## config.mk

```make
export PLATFORM = ihp-sg13g2
export DESIGN_NAME = st_sample_pacer
export DESIGN_NICKNAME = d
export VERILOG_FILES = /design/src/rtl/st_sample_pacer.sv
export SDC_FILE = /design/constraint.sdc
export NUM_CORES = 1
export LEC_CHECK = 0
export BUFFER_PORTS_ARGS = -buffer_cell sg13g2_buf_2
export CAP_MARGIN = 10
export CORE_ASPECT_RATIO = 1.75
export CORE_MARGIN = 25
export CORE_UTILIZATION = 55
export DETAILED_ROUTE_END_ITERATION = 8
export PLACE_DENSITY = 0.79
export SETUP_SLACK_MARGIN = 0.4
export SLEW_MARGIN = 20
export SYNTH_ARGS = -nofsm -noshare
export SYNTH_HDL_FRONTEND = slang
export SYNTH_SLANG_ARGS = --single-unit
```

## constraint.sdc

```tcl
create_clock -name avalon_st_clk -period 1.5 [get_ports avalon_st_clk]
set_input_delay 0.225 -clock avalon_st_clk [delete_from_list [all_inputs] [get_ports avalon_st_clk]]
set_output_delay 0.225 -clock avalon_st_clk [all_outputs]
set_load 0.005 [all_outputs]
```

## src/rtl/st_sample_pacer.sv

```systemverilog
// Sample pacer: buffers an Avalon-ST sample stream in a small FIFO and releases
// one sample every (rate_div+1) clocks, counting underruns.
module st_sample_pacer #(
    parameter int DATA_WIDTH = 16,
    parameter int FIFO_DEPTH = 16,
    parameter int DIV_WIDTH  = 16,
    parameter int CNT_WIDTH  = 16
) (
    input  logic                          avalon_st_clk,
    input  logic                          avalon_st_reset,
    input  logic [DATA_WIDTH-1:0]         avalon_st_sink_data,
    input  logic                          avalon_st_sink_valid,
    output logic                          avalon_st_sink_ready,
    input  logic                          enable,
    input  logic [DIV_WIDTH-1:0]          rate_div,
    output logic [DATA_WIDTH-1:0]         sample_out,
    output logic                          sample_strobe,
    output logic                          running,
    output logic [$clog2(FIFO_DEPTH):0]   fill_level,
    output logic [CNT_WIDTH-1:0]          underrun_count
);

    localparam int PTR_W = $clog2(FIFO_DEPTH);
    localparam int LVL_W = PTR_W + 1;
    localparam logic [LVL_W-1:0] FULL_LVL = LVL_W'(FIFO_DEPTH);
    localparam logic [LVL_W-1:0] HALF_LVL = LVL_W'(FIFO_DEPTH / 2);

    typedef enum logic [1:0] {
        ST_IDLE  = 2'd0,
        ST_PRIME = 2'd1,
        ST_RUN   = 2'd2
    } state_t;

    state_t                 state_r;
    state_t                 state_s;
    logic [DATA_WIDTH-1:0]  mem_r [FIFO_DEPTH];
    logic [PTR_W-1:0]       wr_ptr_r;
    logic [PTR_W-1:0]       rd_ptr_r;
    logic [LVL_W-1:0]       level_r;
    logic [DIV_WIDTH-1:0]   div_cnt_r;
    logic [DIV_WIDTH-1:0]   div_cnt_s;
    logic [DATA_WIDTH-1:0]  sample_r;
    logic                   strobe_r;
    logic                   running_r;
    logic [CNT_WIDTH-1:0]   underrun_r;

    logic full_s;
    logic empty_s;
    logic push_s;
    logic tick_s;
    logic pop_s;
    logic underrun_s;

    assign full_s     = (level_r == FULL_LVL);
    assign empty_s    = (level_r == {LVL_W{1'b0}});
    assign push_s     = avalon_st_sink_valid && !full_s;
    // ">=" rather than "==" so a live drop of rate_div below the counter still ticks
    assign tick_s     = (state_r == ST_RUN) && enable && (div_cnt_r >= rate_div);
    assign pop_s      = tick_s && !empty_s;
    assign underrun_s = tick_s && empty_s;

    assign avalon_st_sink_ready = !full_s;
    assign fill_level           = level_r;
    assign sample_out           = sample_r;
    assign sample_strobe        = strobe_r;
    assign running              = running_r;
    assign underrun_count       = underrun_r;

    // State register
    always_ff @(posedge avalon_st_clk or posedge avalon_st_reset) begin
        if (avalon_st_reset) begin
            state_r <= ST_IDLE;
        end else begin
            state_r <= state_s;
        end
    end

    // Next-state logic
    always_comb begin
        state_s = state_r;
        case (state_r)
            ST_IDLE: begin
                if (enable) state_s = ST_PRIME;
                else        state_s = ST_IDLE;
            end
            ST_PRIME: begin
                if (!enable)                state_s = ST_IDLE;
                else if (level_r >= HALF_LVL) state_s = ST_RUN;
                else                        state_s = ST_PRIME;
            end
            ST_RUN: begin
                if (!enable)         state_s = ST_IDLE;
                else if (underrun_s) state_s = ST_PRIME;
                else                 state_s = ST_RUN;
            end
            default: state_s = ST_IDLE;
        endcase
    end

    // Divider next value: counts only while staying in RUN, otherwise parked at zero
    always_comb begin
        div_cnt_s = div_cnt_r;
        if ((state_r == ST_RUN) && (state_s == ST_RUN)) begin
            if (tick_s) div_cnt_s = {DIV_WIDTH{1'b0}};
            else        div_cnt_s = div_cnt_r + 1'b1;
        end else begin
            div_cnt_s = {DIV_WIDTH{1'b0}};
        end
    end

    // Registered outputs and divider counter
    always_ff @(posedge avalon_st_clk or posedge avalon_st_reset) begin
        if (avalon_st_reset) begin
            div_cnt_r  <= {DIV_WIDTH{1'b0}};
            sample_r   <= {DATA_WIDTH{1'b0}};
            strobe_r   <= 1'b0;
            running_r  <= 1'b0;
            underrun_r <= {CNT_WIDTH{1'b0}};
        end else begin
            div_cnt_r <= div_cnt_s;
            strobe_r  <= tick_s;
            running_r <= (state_s == ST_RUN);
            if (pop_s) begin
                sample_r <= mem_r[rd_ptr_r];
            end
            if (underrun_s && (underrun_r != {CNT_WIDTH{1'b1}})) begin
                underrun_r <= underrun_r + 1'b1;
            end
        end
    end

    // FIFO pointers and occupancy
    always_ff @(posedge avalon_st_clk or posedge avalon_st_reset) begin
        if (avalon_st_reset) begin
            wr_ptr_r <= {PTR_W{1'b0}};
            rd_ptr_r <= {PTR_W{1'b0}};
            level_r  <= {LVL_W{1'b0}};
        end else begin
            if (push_s) wr_ptr_r <= wr_ptr_r + 1'b1;
            if (pop_s)  rd_ptr_r <= rd_ptr_r + 1'b1;
            case ({push_s, pop_s})
                2'b10:   level_r <= level_r + 1'b1;
                2'b01:   level_r <= level_r - 1'b1;
                default: level_r <= level_r;
            endcase
        end
    end

    // FIFO storage; contents are don't-care while the pointers say empty
    always_ff @(posedge avalon_st_clk) begin
        if (push_s) begin
            mem_r[wr_ptr_r] <= avalon_st_sink_data;
        end
    end

endmodule

```

## ihp-sg13g2_excerpts/config.mk

```make
# Excerpt of ihp-sg13g2/config.mk
# A value set with ?= is a default, which the design's own settings replace.
export DONT_USE_CELLS += \
sg13g2_lgcp_1 \
sg13g2_sighold \
sg13g2_slgcp_1 \
sg13g2_dfrbp_2
export IO_PLACER_V ?= Metal2
export IO_PLACER_H ?= Metal3
export CORE_MARGIN ?= 17.5
export PLACE_DENSITY ?= 0.65
export MIN_ROUTING_LAYER    ?= Metal2
export MAX_ROUTING_LAYER    ?= Metal5
```

## ihp-sg13g2_excerpts/tech.lef

```lef
# Excerpt of ihp-sg13g2/lef/sg13g2_tech.lef
LAYER Metal2
  TYPE ROUTING ;
  DIRECTION VERTICAL ;
  PITCH 0.48 ;
  WIDTH 0.20 ;
END Metal2
LAYER Metal3
  TYPE ROUTING ;
  DIRECTION HORIZONTAL ;
  PITCH 0.42 ;
  WIDTH 0.20 ;
END Metal3
LAYER Metal4
  TYPE ROUTING ;
  DIRECTION VERTICAL ;
  PITCH 0.48 ;
  WIDTH 0.20 ;
END Metal4
LAYER Metal5
  TYPE ROUTING ;
  DIRECTION HORIZONTAL ;
  PITCH 0.42 ;
  WIDTH 0.20 ;
END Metal5
# Excerpt of ihp-sg13g2/lef/sg13g2_stdcell.lef
SITE CoreSite
  CLASS CORE ;
  SIZE 0.48 BY 3.78 ;
END CoreSite
```

## ihp-sg13g2_excerpts/setRC.tcl

```tcl
# Excerpt of ihp-sg13g2/setRC.tcl
# kohm/um and pF/um, for estimates until the routed wires are extracted.
set_layer_rc -layer Metal2 -resistance 2.53519E-03 -capacitance 1.69121E-04
set_layer_rc -layer Metal3 -resistance 1.54329E-03 -capacitance 1.82832E-04
set_layer_rc -layer Metal4 -resistance 6.31424E-04 -capacitance 1.66454E-04
set_layer_rc -layer Metal5 -resistance 6.84051E-04 -capacitance 8.57431E-05
set_wire_rc -signal -resistance 2.07259E-03 -capacitance 1.73072E-04
set_wire_rc -clock -resistance 2.48603E-03 -capacitance 1.44812E-04
```

## ihp-sg13g2_excerpts/cells.lib

```liberty
/* An excerpt, not the whole library; the values are those that the flow read. It holds, for a
   selection of cell families, the type with the most instances after synthesis (run 1). Some cells
   of the worst setup path after layout (run 1) are included. Delay tables are given for some arcs
   of that path, cut to the rows and columns near its slews and loads. Where several tables fit an
   arc's edges, the slowest sets its delay; tables that set no delay on this path are left out.
   Everything else is left out. */
/* ihp-sg13g2/lib/sg13g2_stdcell_typ_1p20V_25C.lib */
library (sg13g2_stdcell_typ_1p20V_25C) {
  delay_model : table_lookup;
  capacitive_load_unit (1,pf);
  leakage_power_unit : "1pW";
  time_unit : "1ns";
  voltage_unit : "1V";
  input_threshold_pct_fall : 50;
  input_threshold_pct_rise : 50;
  nom_temperature : 25;
  nom_voltage : 1.2;
  output_threshold_pct_fall : 50;
  output_threshold_pct_rise : 50;
  slew_lower_threshold_pct_fall : 20;
  slew_lower_threshold_pct_rise : 20;
  slew_upper_threshold_pct_fall : 80;
  slew_upper_threshold_pct_rise : 80;
  operating_conditions (sg13g2_stdcell_typ_1p20V_25C) {
    process : 1;
    temperature : 25;
    voltage : 1.2;
  }
  lu_table_template (TIMING_DELAY_7x7ds1) {
    variable_1 : input_net_transition;
    variable_2 : total_output_net_capacitance;
  }
  cell (sg13g2_a21oi_1) {
    area : 9.072;
    pin (Y) {
      direction : "output";
      function : "!((A1*A2)+B1)";
      timing () {
        related_pin : "A2";
        timing_sense : negative_unate;
        timing_type : combinational;
        cell_fall (TIMING_DELAY_7x7ds1) {
          index_1 ("0.0186, 0.0966, 0.174");
          index_2 ("0.001, 0.0234, 0.039");
          values ( \
            "0.0437264, 0.138243, 0.202253", \
            "0.0725252, 0.175583, 0.240124", \
            "0.0914559, 0.207923, 0.275062" \
          );
        }
      }
    }
    pin (A1) {
      direction : "input";
      capacitance : 0.00301392;
    }
    pin (A2) {
      direction : "input";
      capacitance : 0.00304949;
    }
    pin (B1) {
      direction : "input";
      capacitance : 0.00287829;
    }
  }
  cell (sg13g2_buf_1) {
    area : 7.2576;
    cell_leakage_power : 110.317;
    pin (X) {
      direction : "output";
      function : "A";
    }
    pin (A) {
      direction : "input";
      capacitance : 0.00226339;
    }
  }
  cell (sg13g2_buf_2) {
    area : 9.072;
    pin (X) {
      direction : "output";
      function : "A";
      timing () {
        related_pin : "A";
        timing_sense : positive_unate;
        timing_type : combinational;
        cell_rise (TIMING_DELAY_7x7ds1) {
          index_1 ("0.0966, 0.174");
          index_2 ("0.001, 0.0468");
          values ( \
            "0.0935084, 0.164723", \
            "0.117733, 0.190429" \
          );
        }
      }
    }
    pin (A) {
      direction : "input";
      capacitance : 0.00261926;
    }
  }
  cell (sg13g2_dfrbpq_1) {
    area : 48.9888;
    cell_leakage_power : 510.516;
    pin (Q) {
      direction : "output";
      function : "IQ";
    }
    pin (CLK) {
      direction : "input";
      capacitance : 0.00276968;
    }
    pin (D) {
      direction : "input";
      capacitance : 0.00141962;
    }
    pin (RESET_B) {
      direction : "input";
      capacitance : 0.00508666;
    }
    ff (IQ,IQN) {
      clear : "RESET_B'";
      clocked_on : "CLK";
      next_state : "D";
    }
  }
  cell (sg13g2_dfrbpq_2) {
    area : 50.8032;
    pin (Q) {
      direction : "output";
      function : "IQ";
      timing () {
        related_pin : "CLK";
        timing_sense : non_unate;
        timing_type : rising_edge;
        cell_fall (TIMING_DELAY_7x7ds1) {
          index_1 ("0.0186, 0.0966, 0.174");
          index_2 ("0.001, 0.0468");
          values ( \
            "0.166796, 0.229169", \
            "0.204373, 0.266674", \
            "0.229688, 0.291984" \
          );
        }
      }
    }
    pin (CLK) {
      direction : "input";
      capacitance : 0.00277906;
    }
    pin (D) {
      direction : "input";
      capacitance : 0.00142328;
    }
    pin (RESET_B) {
      direction : "input";
      capacitance : 0.00513072;
    }
    ff (IQ,IQN) {
      clear : "RESET_B'";
      clocked_on : "CLK";
      next_state : "D";
    }
  }
  cell (sg13g2_mux2_1) {
    area : 18.144;
    cell_leakage_power : 246.339;
    pin (X) {
      direction : "output";
      function : "(!S*A0)+(S*A1)";
    }
    pin (A0) {
      direction : "input";
      capacitance : 0.00278055;
    }
    pin (A1) {
      direction : "input";
      capacitance : 0.00288461;
    }
    pin (S) {
      direction : "input";
      capacitance : 0.00505031;
    }
  }
  cell (sg13g2_nor2_1) {
    area : 7.2576;
    cell_leakage_power : 82.9235;
    pin (Y) {
      direction : "output";
      function : "!(A+B)";
    }
    pin (A) {
      direction : "input";
      capacitance : 0.00304068;
    }
    pin (B) {
      direction : "input";
      capacitance : 0.00291906;
    }
  }
  cell (sg13g2_nor2b_2) {
    area : 12.7008;
    pin (Y) {
      direction : "output";
      function : "!(A+!B_N)";
      timing () {
        related_pin : "B_N";
        timing_sense : positive_unate;
        timing_type : combinational;
        cell_fall (TIMING_DELAY_7x7ds1) {
          index_1 ("0.0186, 0.0966");
          index_2 ("0.001, 0.0468, 0.078");
          values ( \
            "0.0700496, 0.129777, 0.165906", \
            "0.10684, 0.167617, 0.203814" \
          );
        }
      }
    }
    pin (A) {
      direction : "input";
      capacitance : 0.00567165;
    }
    pin (B_N) {
      direction : "input";
      capacitance : 0.00268047;
    }
  }
  cell (sg13g2_o21ai_1) {
    area : 9.072;
    pin (Y) {
      direction : "output";
      function : "!((A1+A2)*B1)";
      timing () {
        related_pin : "A1";
        timing_sense : negative_unate;
        timing_type : combinational;
        cell_fall (TIMING_DELAY_7x7ds1) {
          index_1 ("0.0186, 0.0966");
          index_2 ("0.001, 0.0234, 0.039");
          values ( \
            "0.0463427, 0.141384, 0.206096", \
            "0.0732122, 0.176555, 0.241735" \
          );
        }
      }
    }
    pin (A1) {
      direction : "input";
      capacitance : 0.00337155;
    }
    pin (A2) {
      direction : "input";
      capacitance : 0.0033406;
    }
    pin (B1) {
      direction : "input";
      capacitance : 0.00320963;
    }
  }
  cell (sg13g2_xnor2_1) {
    area : 14.5152;
    cell_leakage_power : 194.767;
    pin (Y) {
      direction : "output";
      function : "!(A^B)";
    }
    pin (A) {
      direction : "input";
      capacitance : 0.00562179;
    }
    pin (B) {
      direction : "input";
      capacitance : 0.00508831;
    }
  }
  cell (sg13g2_xor2_1) {
    area : 14.5152;
    pin (X) {
      direction : "output";
      function : "(A^B)";
      timing () {
        related_pin : "A";
        timing_sense : positive_unate;
        timing_type : combinational;
        when : "!B";
        cell_rise (TIMING_DELAY_7x7ds1) {
          index_1 ("0.0966, 0.174, 0.3294");
          index_2 ("0.001, 0.0234");
          values ( \
            "0.108702, 0.241829", \
            "0.133612, 0.266107", \
            "0.170334, 0.302101" \
          );
        }
      }
    }
    pin (A) {
      direction : "input";
      capacitance : 0.00574527;
    }
    pin (B) {
      direction : "input";
      capacitance : 0.00513561;
    }
  }
}
```

# Yosys cells after proc, flatten, opt, wreduce, memory -nomap -nowiden
# Memory sizes are Yosys's and may differ from the RTL's. A register that Yosys moved wholly into a read port is not among the register bits.
# Cells that the tools add are included.
op_classes:
  add_sub_neg: 6
  magnitude_cmp: 2
  n_eq_ne: 7
  n_mux: 11
  n_reduce_logical: 12
op_table:
  columns: ["operator", "n"]
  rows:
  - ["adder 16 x 1 -> 16 bit, second input constant", 2]
  - ["2-to-1 mux 16 bit", 2]
  - ["greater-or-equal comparator 16 bit", 1]
  - ["!= test 16 bit, second input constant", 1]
  - ["one-hot mux 5 bit (2 select lines)", 1]
  - ["adder 4 x 1 -> 4 bit, second input constant", 2]
  - ["2-to-1 mux 2 bit", 4]
  - ["logical AND 1 bit", 7]
  - ["== test 2 bit, second input constant", 3]
  - ["one-hot mux 2 bit (3 select lines)", 1]
  - ["adder 5 x 1 -> 5 bit, second input constant", 1]
  - ["== test 5 bit, second input constant", 1]
  - ["greater-or-equal comparator 5 x 4 -> 1 bit, second input constant", 1]
  - ["logical NOT 5 bit", 1]
  - ["subtractor 5 x 1 -> 5 bit, second input constant", 1]
  - ["== test 2 x 1 -> 1 bit, second input constant", 2]
  - ["2-to-1 mux 1 bit", 3]
  - ["logical NOT 1 bit", 2]
  - ["logical NOT 2 bit", 1]
  - ["nonzero test 2 bit", 1]
word_totals:
  regBits: 49
  ramBits: 256
  input_bits: 36
  output_inout_bits: 40
  n_memories: 1
memory_table:
  columns: ["memory", "depth", "word_bits", "rd", "rd_ports_with_merged_regs", "write_ports", "line", "source"]
  rows:
  - ["mem_r", 16, 16, 1, 1, 1, "36", "logic [DATA_WIDTH-1:0] mem_r [FIFO_DEPTH];"]

# Logic depth before layout (Yosys ltp)
# Gate-level depths: netlist (run 1).
logic_depth:
  ltp_word: 10
  depth_mapped: 11
  ltp_nobuf: 7

# Worst setup path before layout (run 1)
# No wires, ideal clock.
synth_timing:
  kind: "input to register"
  startpoint: "input rate_div[0]"
  endpoint: "register sample_r[0] (netlist: sample_out[0]) (read register of mem_r)"
  setup_ps: 122
  arrival_time_ps: 1266
  required_time_ps: 1378
  setup_slack_ps: 113
  path_stages: 9
  path_cell_list: "nor2b_1 -> a221oi_1 -> a221oi_1 -> a221oi_1 -> buf_2 -> o21ai_1 -> buf_4 -> buf_4 -> mux2_1"
synth_between:
  elab_chain_cells: 3
synth_rtl:
  columns: ["element", "line", "source"]
  rows:
  - ["start: declaration", "15", "input logic [DIV_WIDTH-1:0] rate_div,"]
  - ["greater-or-equal comparator 16 bit", "58", "assign tick_s = (state_r == ST_RUN) && enable && (div_cnt_r >= rate_div);"]
  - ["logical AND 1 bit", "58", null]
  - ["logical AND 1 bit", "59", "assign pop_s = tick_s && !empty_s;"]
  - ["end: declaration", "42", "logic [DATA_WIDTH-1:0] sample_r;"]
# Every way passes these cells.
# A chain may end at the register's enable or synchronous reset.

# Final worst setup path (run 1)
layout_timing:
  startpoint: "register div_cnt_r[15]"
  endpoint: "register underrun_r[13] (netlist: underrun_count[13])"
layout_between:
  elab_chain_cells: 4
layout_rtl:
  columns: ["element", "line", "source"]
  rows:
  - ["start: declaration", "40", "logic [DIV_WIDTH-1:0] div_cnt_r;"]
  - ["start signal: assignment", "114", "div_cnt_r <= {DIV_WIDTH{1'b0}};"]
  - ["start signal: assignment", "120", "div_cnt_r <= div_cnt_s;"]
  - ["greater-or-equal comparator 16 bit", "58", null]
  - ["logical AND 1 bit", "58", null]
  - ["logical AND 1 bit", "60", "assign underrun_s = tick_s && empty_s;"]
  - ["logical AND 1 bit", "126", "if (underrun_s && (underrun_r != {CNT_WIDTH{1'b1}})) begin"]
  - ["end signal: assignment", "118", "underrun_r <= {CNT_WIDTH{1'b0}};"]
  - ["end signal: assignment", "127", "underrun_r <= underrun_r + 1'b1;"]
  - ["end: declaration", "45", "logic [CNT_WIDTH-1:0] underrun_r;"]
# Every way passes these cells.

# Cells and area after synthesis (run 1), for the excerpt's cell types
synth_cells_by_type:
  columns: ["cell_type", "n", "total_area_um2"]
  rows:
  - ["dfrbpq_1", 320, 15676.4]
  - ["mux2_1", 273, 4953.3]
  - ["buf_1", 54, 391.9]
  - ["nor2_1", 35, 254.0]
  - ["xnor2_1", 30, 435.5]
  - ["buf_2", 26, 235.9]
  - ["o21ai_1", 21, 190.5]
  - ["xor2_1", 15, 217.7]
  - ["a21oi_1", 9, 81.6]
  - ["nor2b_2", 2, 25.4]
  - ["types not in the excerpt (29)", 274, 5101.9]
  - ["total", 1059, 27564.2]

# Slew, load and delay along the final worst setup path (run 1)
# Extracted parasitics: loads include the wires, and delays are computed at the effective capacitance, not at the whole load.
layout_launch:
  kind: "register to register"
  launch_clk_at_ns: 0.2640
layout_path_arcs:
  columns: ["cell_type", "arc", "edge_in_out", "input_wire_delay_ns", "input_slew_ns", "load_cap_pF", "cell_delay_ns"]
  rows:
  - ["dfrbpq_2", "CLK -> Q", "rise -> fall", 0.0000, 0.0245, 0.0242, 0.2009]
  - ["nor2b_2", "B_N -> Y", "fall -> fall", 0.0005, 0.0496, 0.0101, 0.0966]
  - ["buf_1", "A -> X", "fall -> fall", 0.0000, 0.0332, 0.0070, 0.0737]
  - ["nor4_2", "B -> Y", "fall -> rise", 0.0001, 0.0312, 0.0065, 0.1437]
  - ["a21oi_1", "A2 -> Y", "rise -> fall", 0.0001, 0.1160, 0.0115, 0.1269]
  - ["o21ai_1", "A1 -> Y", "fall -> rise", 0.0001, 0.0906, 0.0094, 0.1536]
  - ["buf_2", "A -> X", "rise -> rise", 0.0001, 0.1334, 0.0242, 0.1413]
  - ["o21ai_1", "A1 -> Y", "rise -> fall", 0.0002, 0.0617, 0.0171, 0.1327]
  - ["buf_2", "A -> X", "fall -> fall", 0.0004, 0.1207, 0.0110, 0.1186]
  - ["nor4_2", "B -> Y", "fall -> rise", 0.0001, 0.0326, 0.0104, 0.1675]
  - ["xor2_1", "A -> X", "rise -> rise", 0.0002, 0.1655, 0.0017, 0.1351]
layout_path_end:
  arrival_time_ns: 1.7563
  required_time_ns: 1.6442
  setup_slack_ns: -0.1121

==> results of run 1 <==
## Yosys cell counts, types with 10 or more instances
library cell  instances  area (sq um)
buf_1                54           392
buf_2                26           236
buf_4                28           406
dfrbpq_1            320         15700
inv_1                30           163
mux2_1              273          4950
mux4_1               80          3050
nand2_1              27           196
nand2b_1             13           118
nor2_1               35           254
nor3_1               11          99.8
nor4_1               10           109
o21ai_1              21           191
xnor2_1              30           435
xor2_1               15           218
## worst max-delay path: cells and delay by family, from the launching register on
kind            cells  cell delay (ns)
buf+inv             3             0.33
compound gates      3             0.41
xor+xnor            1             0.14
flops               1             0.20
simple gates        3             0.41
## power groups by stage
stage          combinational (W)  sequential, W  clock (W)
2_1_floorplan            0.00390         0.0168          0
3_3_place_gp             0.00428         0.0172          0
3_5_place_dp             0.00437         0.0173          0
4_1_cts                  0.00475         0.0172    0.00726
5_1_grt                  0.00533         0.0175    0.00757
6_report                 0.00499         0.0173    0.00724
## logic make-up after synthesis
| kind of cell | Yosys count | share of synthesized area [%] |
|---|---|---|
| muxes | 353 | 29.0 |
| DFF | 320 | 56.9 |
| and+or+nand+nor | 151 | 5.17 |
| buffers and inverters | 143 | 4.79 |
| AOI/OAI and AO/OA | 46 | 1.74 |
| xor gates and xnor gates | 45 | 2.37 |
| other | 1 | 0.0263 |
## final cells by class
class                   count  area (sq um)  area share, %
clock buffers              49          2220           6.39
inverters                  31           178          0.511
multi-input cells         595         10900           31.2
flip-flops and latches    320         15700           45.1
tie cells                 256          1860           5.34
repair buffers            316          3960           11.4
## metrics by stage
| step | hold WS (ns) | total power [W] | instances | utilization [%] | TNS, ns |
|---|---|---|---|---|---|
| CTS | 0.112 | 0.0293 | 1547 | 70.0 | -0.0334 |
| floorplan | 0.264 | 0.0207 | 1314 | - | 0 |
| detailed placement | 0.292 | 0.0217 | 1450 | 63.0 | -5.53 |
| finish | 0.167 | 0.0295 | 1567 | 70.9 | -2.15 |
| global route | 0.112 | 0.0304 | 1567 | 70.9 | -5.73 |
| global placement | 0.285 | 0.0215 | 1450 | 63.0 | -4.10 |
## flip-flops by register name, indices dropped and copies added, names as in the netlist
| signal | cells |
|---|---|
| wr_ptr_r | 4 |
| mem_r | 256 |
| sample_strobe | 1 |
| rd_ptr_r | 4 |
| div_cnt_r | 16 |
| underrun_count | 16 |
| fill_level | 5 |
| state_r | 1 |
| sample_out | 16 |
| running | 1 |
## worst max path at each step
stage | to | slack, ns | from
after detailed placement | fill_level[1] | -0.18 | rate_div[0]
after global placement | fill_level[3] | -0.15 | rate_div[0]
after CTS | underrun_count[14] | -0.01 | div_cnt_r[5]
after floorplan | fill_level[1] | 0.13 | rate_div[0]
after global routing | underrun_count[13] | -0.16 | div_cnt_r[15]
final | underrun_count[13] | -0.11 | div_cnt_r[15]
## repair_timing
item | 4_1_cts | 5_1_grt
hold buffers | 0 | 0
gates resized for setup | 117 | 49
setup endpoints to repair | 319 | 320
setup buffers | 48 | 20
pin swaps | 37 | 25
## per-layer routing
layer	track usage (%)	wire length, um
Metal5	0	25
Metal2	24.7	30700
Metal4	0.165	2040
Metal3	11.9	19500
==> summary.md, run 1 <==
| Metric | Value |
|---|---|
| Routed length per instance | 33.4 um |
| Filler cell count | 1892 |
| Worst-path cell with the longest stage delay | dfrbpq_2 |
| Delay contributed by the slowest stage of the critical path | 0.20 ns |
| Clock power share | 24.5% |
| DRC violation count after routing | 0 |
| Synthesized netlist cell count | 1059 |
| Switching Share | 18.3% |
| Achievable clock frequency | a little over 600 MHz |
| Min-delay worst type | in -> reg |
| Pin count of the biggest net entering global routing | 9 |
| Initial antenna violation count | 0 |
| RSZ-0062 raised after global routing | true |
| Total cell area at the placement stage | between 0.03 and 0.04 sq mm |
| Clock latency of the later-clocked register in the worst-skew pair | 0.27 ns |
| PortBufs | 75 |
| Status | complete, but fails checks |
| Antenna-violating nets left | 0 |
| Worst r2r path cells | 10 |
| Sequential area share after synthesis | 56.9% |
| Clock edge transition at the registers on the reported setup and hold paths | 0.02 ns |
| Leading cell type in the layout, fill and taps excluded | dfrbpq_1 |
| Yosys cell types | 39 |
| Layout Area Growth over Synthesis | 26.2% |
| Floorplan die height | 346 um |
| Net count of the finished layout | 1605 |
| Most frequent cells in the layout | dfrbpq_1 (308), mux2_1 (273), tiehi (256), buf_1 (123), buf_2 (112) |
| Sinks on the clock net | 320 |
| Max capacitance violation total | 0 |
| CP required | between 1.5 and 2 ns |
| Worst-case setup slack after placement | -0.177 ns |
| Grt ovf | 0 |
| Part of the cycle the worst path needs | 107% |
| Final instance area | around 0.035 sq mm |
| Leakage power of the design | 1210 nW |
| FF-to-FF Start | div_cnt_r[15] |
| Setup slack of the most critical reg-to-reg path | -0.11 ns |
| Buffer type at the clock tree root | buf_16 |
| Clock buffers created by TritonCTS | 49 |
| Primary FF master, synth | dfrbpq_1 |
| Internal power of the cells | 0.0241 W |
| Endpoint kind of the worst setup timing path | register |
| Number of placed I/O pins | 76 |
| Post-synthesis area per instance | 26.0 sq um |
| Failing checks | setup timing |
| TritonCTS clock tree | built |
| Hold worst-path end | mem_r[6][4] |
| CP Cell Sequence | nor2b_2 -> buf_1 -> nor4_2 -> a21oi_1 -> o21ai_1 -> buf_2 -> o21ai_1 -> buf_2 -> nor4_2 -> xor2_1 |
| Final Critical Period | about 1.6 ns |
| Sequential group share of total power | 58.5% |
| Kind of start point of the critical path | register |
| Fraction of final layout cells with drive strength greater than 1 | 21.2% |
| Endpoint of the worst-slack reg-to-reg timing path | underrun_count[13] |
| Die boundary width | about 220 um |
| Worst Hold Path Cells | 2 |
| Number of warnings reported in the yosys synthesis log | 1 |
| Sw Pwr | 0.00540 W |
| Number of failing setup endpoints in the final timing report | 44 |
| Wire length of the first global-routing pass | 77200 um |
| Number of vias per cell after detailed routing | ~6.3 |
| Vias in the first global route | 10084 |
| Starting DRC count in detailed routing | 618 |
| Standard-cell row count | 77 |
| Detail Placement HPWL | 35700 um |
| Setup slack of the critical path after layout | -0.112 ns |
| Tot GR Track Use | about 8.9% |
| GP Congestion | 0.513 |
| Relative contribution of combinational cells to total power | 16.9% |
| Power density cells | 848 mW/mm^2 |
| Signal arrival time at the worst endpoint | 1.76 ns |
| Register bit count reported by yosys | between 300 and 400 |
| Overall via count from detail_route | roughly 9900 |
| Number of max-fanout violations in the final report | 0 |
| Cell Area, Synth | 0.0276 sq mm |
| Slew HR | between 80% and 90% |
| Hold Fails Final Rpt | 0 |
| Number of search-and-repair iterations in the first detailed-routing pass | 5 |
| Clock Skews | 0.00976 ns |
| Worst vdd ir | 0.0145 V |
| Standard cell core area | ~0.049 sq mm |
| Number of tap cells added at floorplan | 0 |
| Critical path class | reg -> reg |
| Worst-case clock buffer depth | 3 |
| Die footprint | 0.0759 sq mm |
| N_diodes | 0 |
| Transition time at the pin with the least slew margin | 0.309 ns |
| Crit path max fanout | 5 |
| Effective utilization at floorplan | 56.2% |
| DRT Wirelength | 52300 um |
| Count of final max-slew check failures | 0 |
| H-tree lvl count | 3 |
| Worst Hold Launch | avalon_st_sink_data[4] |
Power figures use the tool's default switching activity.
==> run 2: changes to the inputs <==
--- a/config.mk
+++ b/config.mk
@@ -8,7 +8,6 @@
 export BUFFER_PORTS_ARGS = -buffer_cell sg13g2_buf_2
 export CAP_MARGIN = 10
 export CORE_ASPECT_RATIO = 1.75
-export CORE_MARGIN = 25
 export CORE_UTILIZATION = 55
 export DETAILED_ROUTE_END_ITERATION = 8
 export PLACE_DENSITY = 0.79
==> run 2 against run 1 <==
The flow still finishes with violations (setup timing). Die area is 11% lower. Sequential power is essentially flat. Power is 0.78% higher. Combinational power increased by 3%. Critical path depth decreased by 1. Clock skew decreased by 0.0023 ns. Worst hold slack better by 0.011 ns. Clock power barely moved. Via count shrank 1.3%.
==> summary.md, run 2 (synthesis results as in run 1) <==
| Metric | Value |
|---|---|
| Vias in the first global route | 10196 |
| Min-delay worst type | in -> reg |
| Sinks on the clock net | 320 |
| Crit path max fanout | 8 |
| Max capacitance violation total | 0 |
| Metal4 wirelength from detailed routing | roughly 2200 um |
| Number of vias per cell after detailed routing | 6.29 |
| Cell family contributing the most delay on the critical path | compound AO/OA/AOI/OAI gates |
| Hold worst-path end | mem_r[1][13] |
| CP required | between 1.5 and 2 ns |
| DRT Wirelength | 52700 um |
| CP Cell Sequence | buf_1 -> xor2_1 -> a21oi_1 -> a21oi_1 -> nor3_1 -> o21ai_1 -> buf_4 -> nor3_2 -> xor2_1 |
| Metal2 wire length | about 32000 um |
| Effective utilization at floorplan | 56.1% |
| Detail Placement HPWL | 36300 um |
| Number of placed I/O pins | 76 |
| Number of search-and-repair iterations in the first detailed-routing pass | 4 |
| Wire length of the first global-routing pass | 76800 um |
| Leakage power of the design | 1210 nW |
| Pin count of the biggest net entering global routing | 9 |
| Die boundary width | 204 um |
| Filler cell count | 1870 |
| Worst Hold Launch | avalon_st_sink_data[13] |
| Worst r2r path cells | 9 |
| Signal arrival time at the worst endpoint | 1.72 ns |
| Critical path class | reg -> reg |
| Status | complete, but fails checks |
| Part of the cycle the worst path needs | 107% |
| Delay contributed by the slowest stage of the critical path | 0.20 ns |
| Grt ovf | 0 |
| Inst Count DP | 1455 |
| Starting DRC count in detailed routing | 450 |
| RSZ-0062 raised after global routing | true |
| Leading cell type in the layout, fill and taps excluded | dfrbpq_1 |
| Max FFs per register | between 200 and 300 |
| Fraction of final layout cells with drive strength greater than 1 | 20.0% |
| Top reg by flops | mem_r |
| FF-to-FF Start | div_cnt_r[15] |
| Wire length on Metal3 | 18800 um |
| Number of max-fanout violations in the final report | 0 |
| Tot GR Track Use | between 10% and 20% |
| Buffer type at the clock tree root | buf_16 |
| Routed length per instance | 34.0 um |
| Total cell area at the placement stage | 0.0310 sq mm |
| Layout Area Growth over Synthesis | 26.9% |
| Worst vdd ir | 0.00991 V |
| Setup slack of the most critical reg-to-reg path | -0.10 ns |
| Die footprint | approximately 0.068 sq mm |
| Number of failing setup endpoints in the final timing report | 37 |
| Achievable clock frequency | 624 MHz |
| DRC violation count after routing | 0 |
| Non-filler instance count after layout | 1551 |
| Failing checks | setup timing |
| Initial antenna violation count | 0 |
| Number of tap cells added at floorplan | 0 |
| Worst Hold Path Cells | 2 |
| Final instance area | 0.0350 sq mm |
| Power density cells | 850 mW/mm^2 |
| Clock Skews | ~0.0075 ns |
| Antenna-violating nets left | 0 |
| Endpoint kind of the worst setup timing path | register |
| Floorplan die height | 331 um |
| Most frequent cells in the layout | dfrbpq_1 (311), mux2_1 (273), tiehi (256), buf_1 (113), buf_2 (102) |
| Setup tns final | -1.70 ns |
| Count of final max-slew check failures | 0 |
| Clock buffers created by TritonCTS | 49 |
| Core occupancy in the finished layout | 71.1% |
| Net count of the finished layout | 1589 |
| Worst-path cell with the longest stage delay | dfrbpq_2 |
| Endpoint of the worst-slack reg-to-reg timing path | rd_ptr_r[3] |
| Clock edge transition at the registers on the reported setup and hold paths | 0.02 ns |
| Worst-case clock buffer depth | 3 |
| Worst-case setup slack after placement | -0.223 ns |
| Post-CTS Hold Fix Bufs | 0 |
| GP Congestion | 0.466 |
| Slew HR | roughly 84% |
| Total buffers and inverters traversed by the critical path | 2 |
| Overall via count from detail_route | 9753 |
| TritonCTS clock tree | built |
| Clock latency of the later-clocked register in the worst-skew pair | 0.27 ns |
| Transition time at the pin with the least slew margin | 0.390 ns |
| Standard cell core area | approximately 0.049 sq mm |
| Kind of start point of the critical path | register |
| Setup slack of the critical path after layout | -0.103 ns |
| N_diodes | 0 |
| Hold Fails Final Rpt | 0 |
| H-tree lvl count | 3 |
| PortBufs | 75 |
| Final Critical Period | between 1.5 and 2 ns |
| Standard-cell row count | 77 |
==> run 2: final cells by class <==
type / count / area, sq um / share of cell area [%]
timing repair buffer: 300 / 4220 / 12.1
inverter: 31 / 172 / 0.493
sequential: 320 / 15700 / 44.9
tie: 256 / 1860 / 5.31
clock buffer: 49 / 2220 / 6.35
multi-input combinational: 595 / 10800 / 30.9
==> run 2: worst max path at each step <==
| stage | start | end | slack (ns) | depth (start not counted) |
|---|---|---|---|---|
| 6_report | div_cnt_r[15] | rd_ptr_r[3] | -0.10 | 9 |
| 5_1_grt | div_cnt_r[2] | rd_ptr_r[3] | -0.22 | 9 |
| 4_1_cts | div_cnt_r[2] | underrun_count[6] | -0.11 | 10 |
| 3_5_place_dp | rate_div[0] | underrun_count[6] | -0.22 | 11 |
| 3_3_place_gp | rate_div[0] | underrun_count[10] | -0.21 | 11 |
| 2_1_floorplan | rate_div[0] | fill_level[1] | 0.13 | 9 |
==> run 2: layer usage <==
metal   GRT usage, %  part of all wire [%]  vias up
Metal2          28.9                    60     4646
Metal3          12.7                    36      226
Metal4         0.297                   4.1        0
Metal1             -                     -     4881
Metal5             0                     0        -
==> run 2: power breakdown <==
part / internal [W] / switching (W) / total [W]
combinational: 0.00341 / 0.00173 / 0.00514
clock: 0.00475 / 0.00249 / 0.00724
sequential: 0.0161 / 0.00128 / 0.0173
==> run 2: through the flow <==
stage	hold WS (ns)	power, W
final	0.178	0.0297
after global placement	0.280	0.0215
after CTS	0.146	0.0293
after detailed placement	0.290	0.0217
after global routing	0.145	0.0306
after floorplan	0.264	0.0207
==> run 2: what timing repair did <==
item	in CTS	in global routing
endpoints found under the setup margin	320	321
pin swaps	12	14
setup buffers	33	14
resized for setup	123	39
hold endpoints to repair	0	0
==> run 3: changes to the inputs <==
--- a/config.mk
+++ b/config.mk
@@ -6,11 +6,12 @@
 export NUM_CORES = 1
 export LEC_CHECK = 0
 export BUFFER_PORTS_ARGS = -buffer_cell sg13g2_buf_2
-export CAP_MARGIN = 10
+export CELL_PAD_IN_SITES_DETAIL_PLACEMENT = 0
+export CELL_PAD_IN_SITES_GLOBAL_PLACEMENT = 1
 export CORE_ASPECT_RATIO = 1.75
-export CORE_UTILIZATION = 55
+export CORE_UTILIZATION = 47
 export DETAILED_ROUTE_END_ITERATION = 8
-export PLACE_DENSITY = 0.79
+export PLACE_DENSITY_LB_ADDON = 0.1
 export SETUP_SLACK_MARGIN = 0.4
 export SLEW_MARGIN = 20
 export SYNTH_ARGS = -nofsm -noshare
==> run 3 against run 2 <==
The flow still finishes with violations (setup timing). Critical path type unchanged. Sequential share of layout area down 0.21 points. Setup slack got worse by 0.013 ns. Combinational power decreased by 3%. Global-route usage is 1.2 points lower.
==> summary.md, run 3 (synthesis results as in run 1) <==
| Metric | Value |
|---|---|
| H-tree lvl count | 3 |
| Top reg by flops | mem_r |
| Standard-cell row count | 84 |
| Vias in the first global route | 10047 |
| Achievable clock frequency | 619 MHz |
| Worst-case clock buffer depth | 3 |
| Starting DRC count in detailed routing | 462 |
| Effective utilization at floorplan | between 40 and 50% |
| Routed length per instance | about 32 um |
| Inst Count DP | between 1000 and 1500 |
| Grt ovf | 0 |
| Total buffers and inverters traversed by the critical path | 4 |
| Endpoint kind of the worst setup timing path | register |
| Failing checks | setup timing |
| Initial antenna violation count | 0 |
| Most frequent cells in the layout | dfrbpq_1 (314), mux2_1 (273), tiehi (256), buf_1 (129), buf_2 (112) |
| Net count of the finished layout | 1619 |
| Hold Fails Final Rpt | 0 |
| Buffer type at the clock tree root | buf_16 |
| Crit path max fanout | 8 |
| Slew HR | 85.8% |
| Count of final max-slew check failures | 0 |
| Clock buffers created by TritonCTS | 49 |
| CP Cell Sequence | buf_2 -> nand2b_1 -> o21ai_1 -> a22oi_1 -> a221oi_1 -> buf_8 -> o21ai_1 -> buf_8 -> buf_16 -> nor3_2 -> xor2_1 |
| Leading cell type in the layout, fill and taps excluded | dfrbpq_1 |
| Setup slack of the critical path after layout | -0.116 ns |
| Post-CTS Hold Fix Bufs | 0 |
| Number of tap cells added at floorplan | 0 |
| Layout Area Growth over Synthesis | 27.5% |
| Power density cells | around 840 mW/mm^2 |
| Sinks on the clock net | between 300 and 400 |
| Number of max-fanout violations in the final report | 0 |
| Total cell area at the placement stage | 0.0312 sq mm |
| Clock edge transition at the registers on the reported setup and hold paths | 0.02 ns |
| N_diodes | 0 |
| Status | complete, but fails checks |
| PortBufs | 75 |
| Worst vdd ir | 0.00769 V |
| Final Critical Period | 1.62 ns |
| Delay contributed by the slowest stage of the critical path | 0.29 ns |
| TritonCTS clock tree | built |
| Floorplan die height | about 360 um |
| RSZ-0062 raised after global routing | true |
| Clock latency of the later-clocked register in the worst-skew pair | about 0.27 ns |
| Wire length of the first global-routing pass | 76600 um |
| DRT Wirelength | between 50000 and 60000 um |
| Final instance area | 0.0351 sq mm |
| Max capacitance violation total | 0 |
| Number of failing setup endpoints in the final timing report | 48 |
| Number of search-and-repair iterations in the first detailed-routing pass | 4 |
| Signal arrival time at the worst endpoint | 1.76 ns |
| GP Congestion | 0.472 |
| Pin count of the biggest net entering global routing | 9 |
| Total power of the final layout | 0.0294 W |
| Critical path class | reg -> reg |
| Min-delay worst type | in -> reg |
| Detail Placement HPWL | between 30000 and 40000 um |
| Worst-path cell with the longest stage delay | a221oi_1 |
| Number of placed I/O pins | 76 |
| Clock Skews | just over 0.007 ns |
| Leakage power of the design | 1710 nW |
| Cell family contributing the most delay on the critical path | compound AO/OA/AOI/OAI gates |
| Antenna-violating nets left | 0 |
| CP required | 1.64 ns |
| Standard cell core area | about 0.058 sq mm |
| Die footprint | 0.0775 sq mm |
| Fraction of final layout cells with drive strength greater than 1 | 20.1% |
| Transition time at the pin with the least slew margin | 0.356 ns |
| Max FFs per register | 256 |
| Kind of start point of the critical path | register |
| Tot GR Track Use | 8.78% |
| DRC violation count after routing | 0 |
| Number of vias per cell after detailed routing | approximately 5.9 |
| Non-filler instance count after layout | ~1600 |
| Part of the cycle the worst path needs | 108% |
| Overall via count from detail_route | 9331 |
| Die boundary width | 218 um |
==> run 3: final timing paths <==
path | cells after the start | start | slack, ns | to
min in group asynchronous | 2 | avalon_st_reset | 0.24 | underrun_count[13]
worst min-delay path | 2 | avalon_st_sink_data[8] | 0.17 | mem_r[1][8]
max in group asynchronous | 4 | avalon_st_reset | 0.77 | rd_ptr_r[1]
worst min register to register | 1 | underrun_count[3] | 0.29 | underrun_count[3]
worst max-delay path | 11 | div_cnt_r[2] | -0.12 | underrun_count[6]
worst max register to register | 11 | div_cnt_r[2] | -0.12 | underrun_count[6]
==> run 3: where the power goes <==
| group | switching, W | internal [W] | total [W] |
|---|---|---|---|
| Sequential | 0.00114 | 0.0161 | 0.0172 |
| Combinational | 0.00161 | 0.00338 | 0.00499 |
| Clock | 0.00248 | 0.00475 | 0.00724 |
==> run 3: layout make-up <==
cell class | instances | area (sq um)
Timing Repair Buffer | 330 | 4390
Clock buffer | 49 | 2220
Sequential cell | 320 | 15700
Inverter | 31 | 181
Tie cell | 256 | 1860
Fill cell | 2743 | 22800
Multi-Input combinational cell | 595 | 10800
==> run 3: routing by layer <==
layer / routed length, um / track usage [%]
Metal3: 20400 / 12.5
Metal4: 755 / 0.0394
Metal2: 29900 / 23.8
Metal5: 0 / 0
==> run 3: repair_timing <==
| action | CTS | global route |
|---|---|---|
| pin swaps | 20 | 17 |
| gates resized for setup | 111 | 31 |
| setup buffers | 60 | 8 |
| endpoints found under the setup margin | 318 | 321 |
==> run 3: per-stage QoR <==
step | setup slack, ns | util [%] | TNS, ns | hold slack [ns]
2_1_floorplan | 0.133 | - | 0 | 0.264
3_3_place_gp | -0.303 | 53.9 | -12.29 | 0.282
3_5_place_dp | -0.307 | 53.9 | -12.89 | 0.283
4_1_cts | -0.167 | 60.2 | -6.41 | 0.136
5_1_grt | -0.258 | 60.7 | -11.79 | 0.128
6_report | -0.116 | 60.7 | -2.78 | 0.167
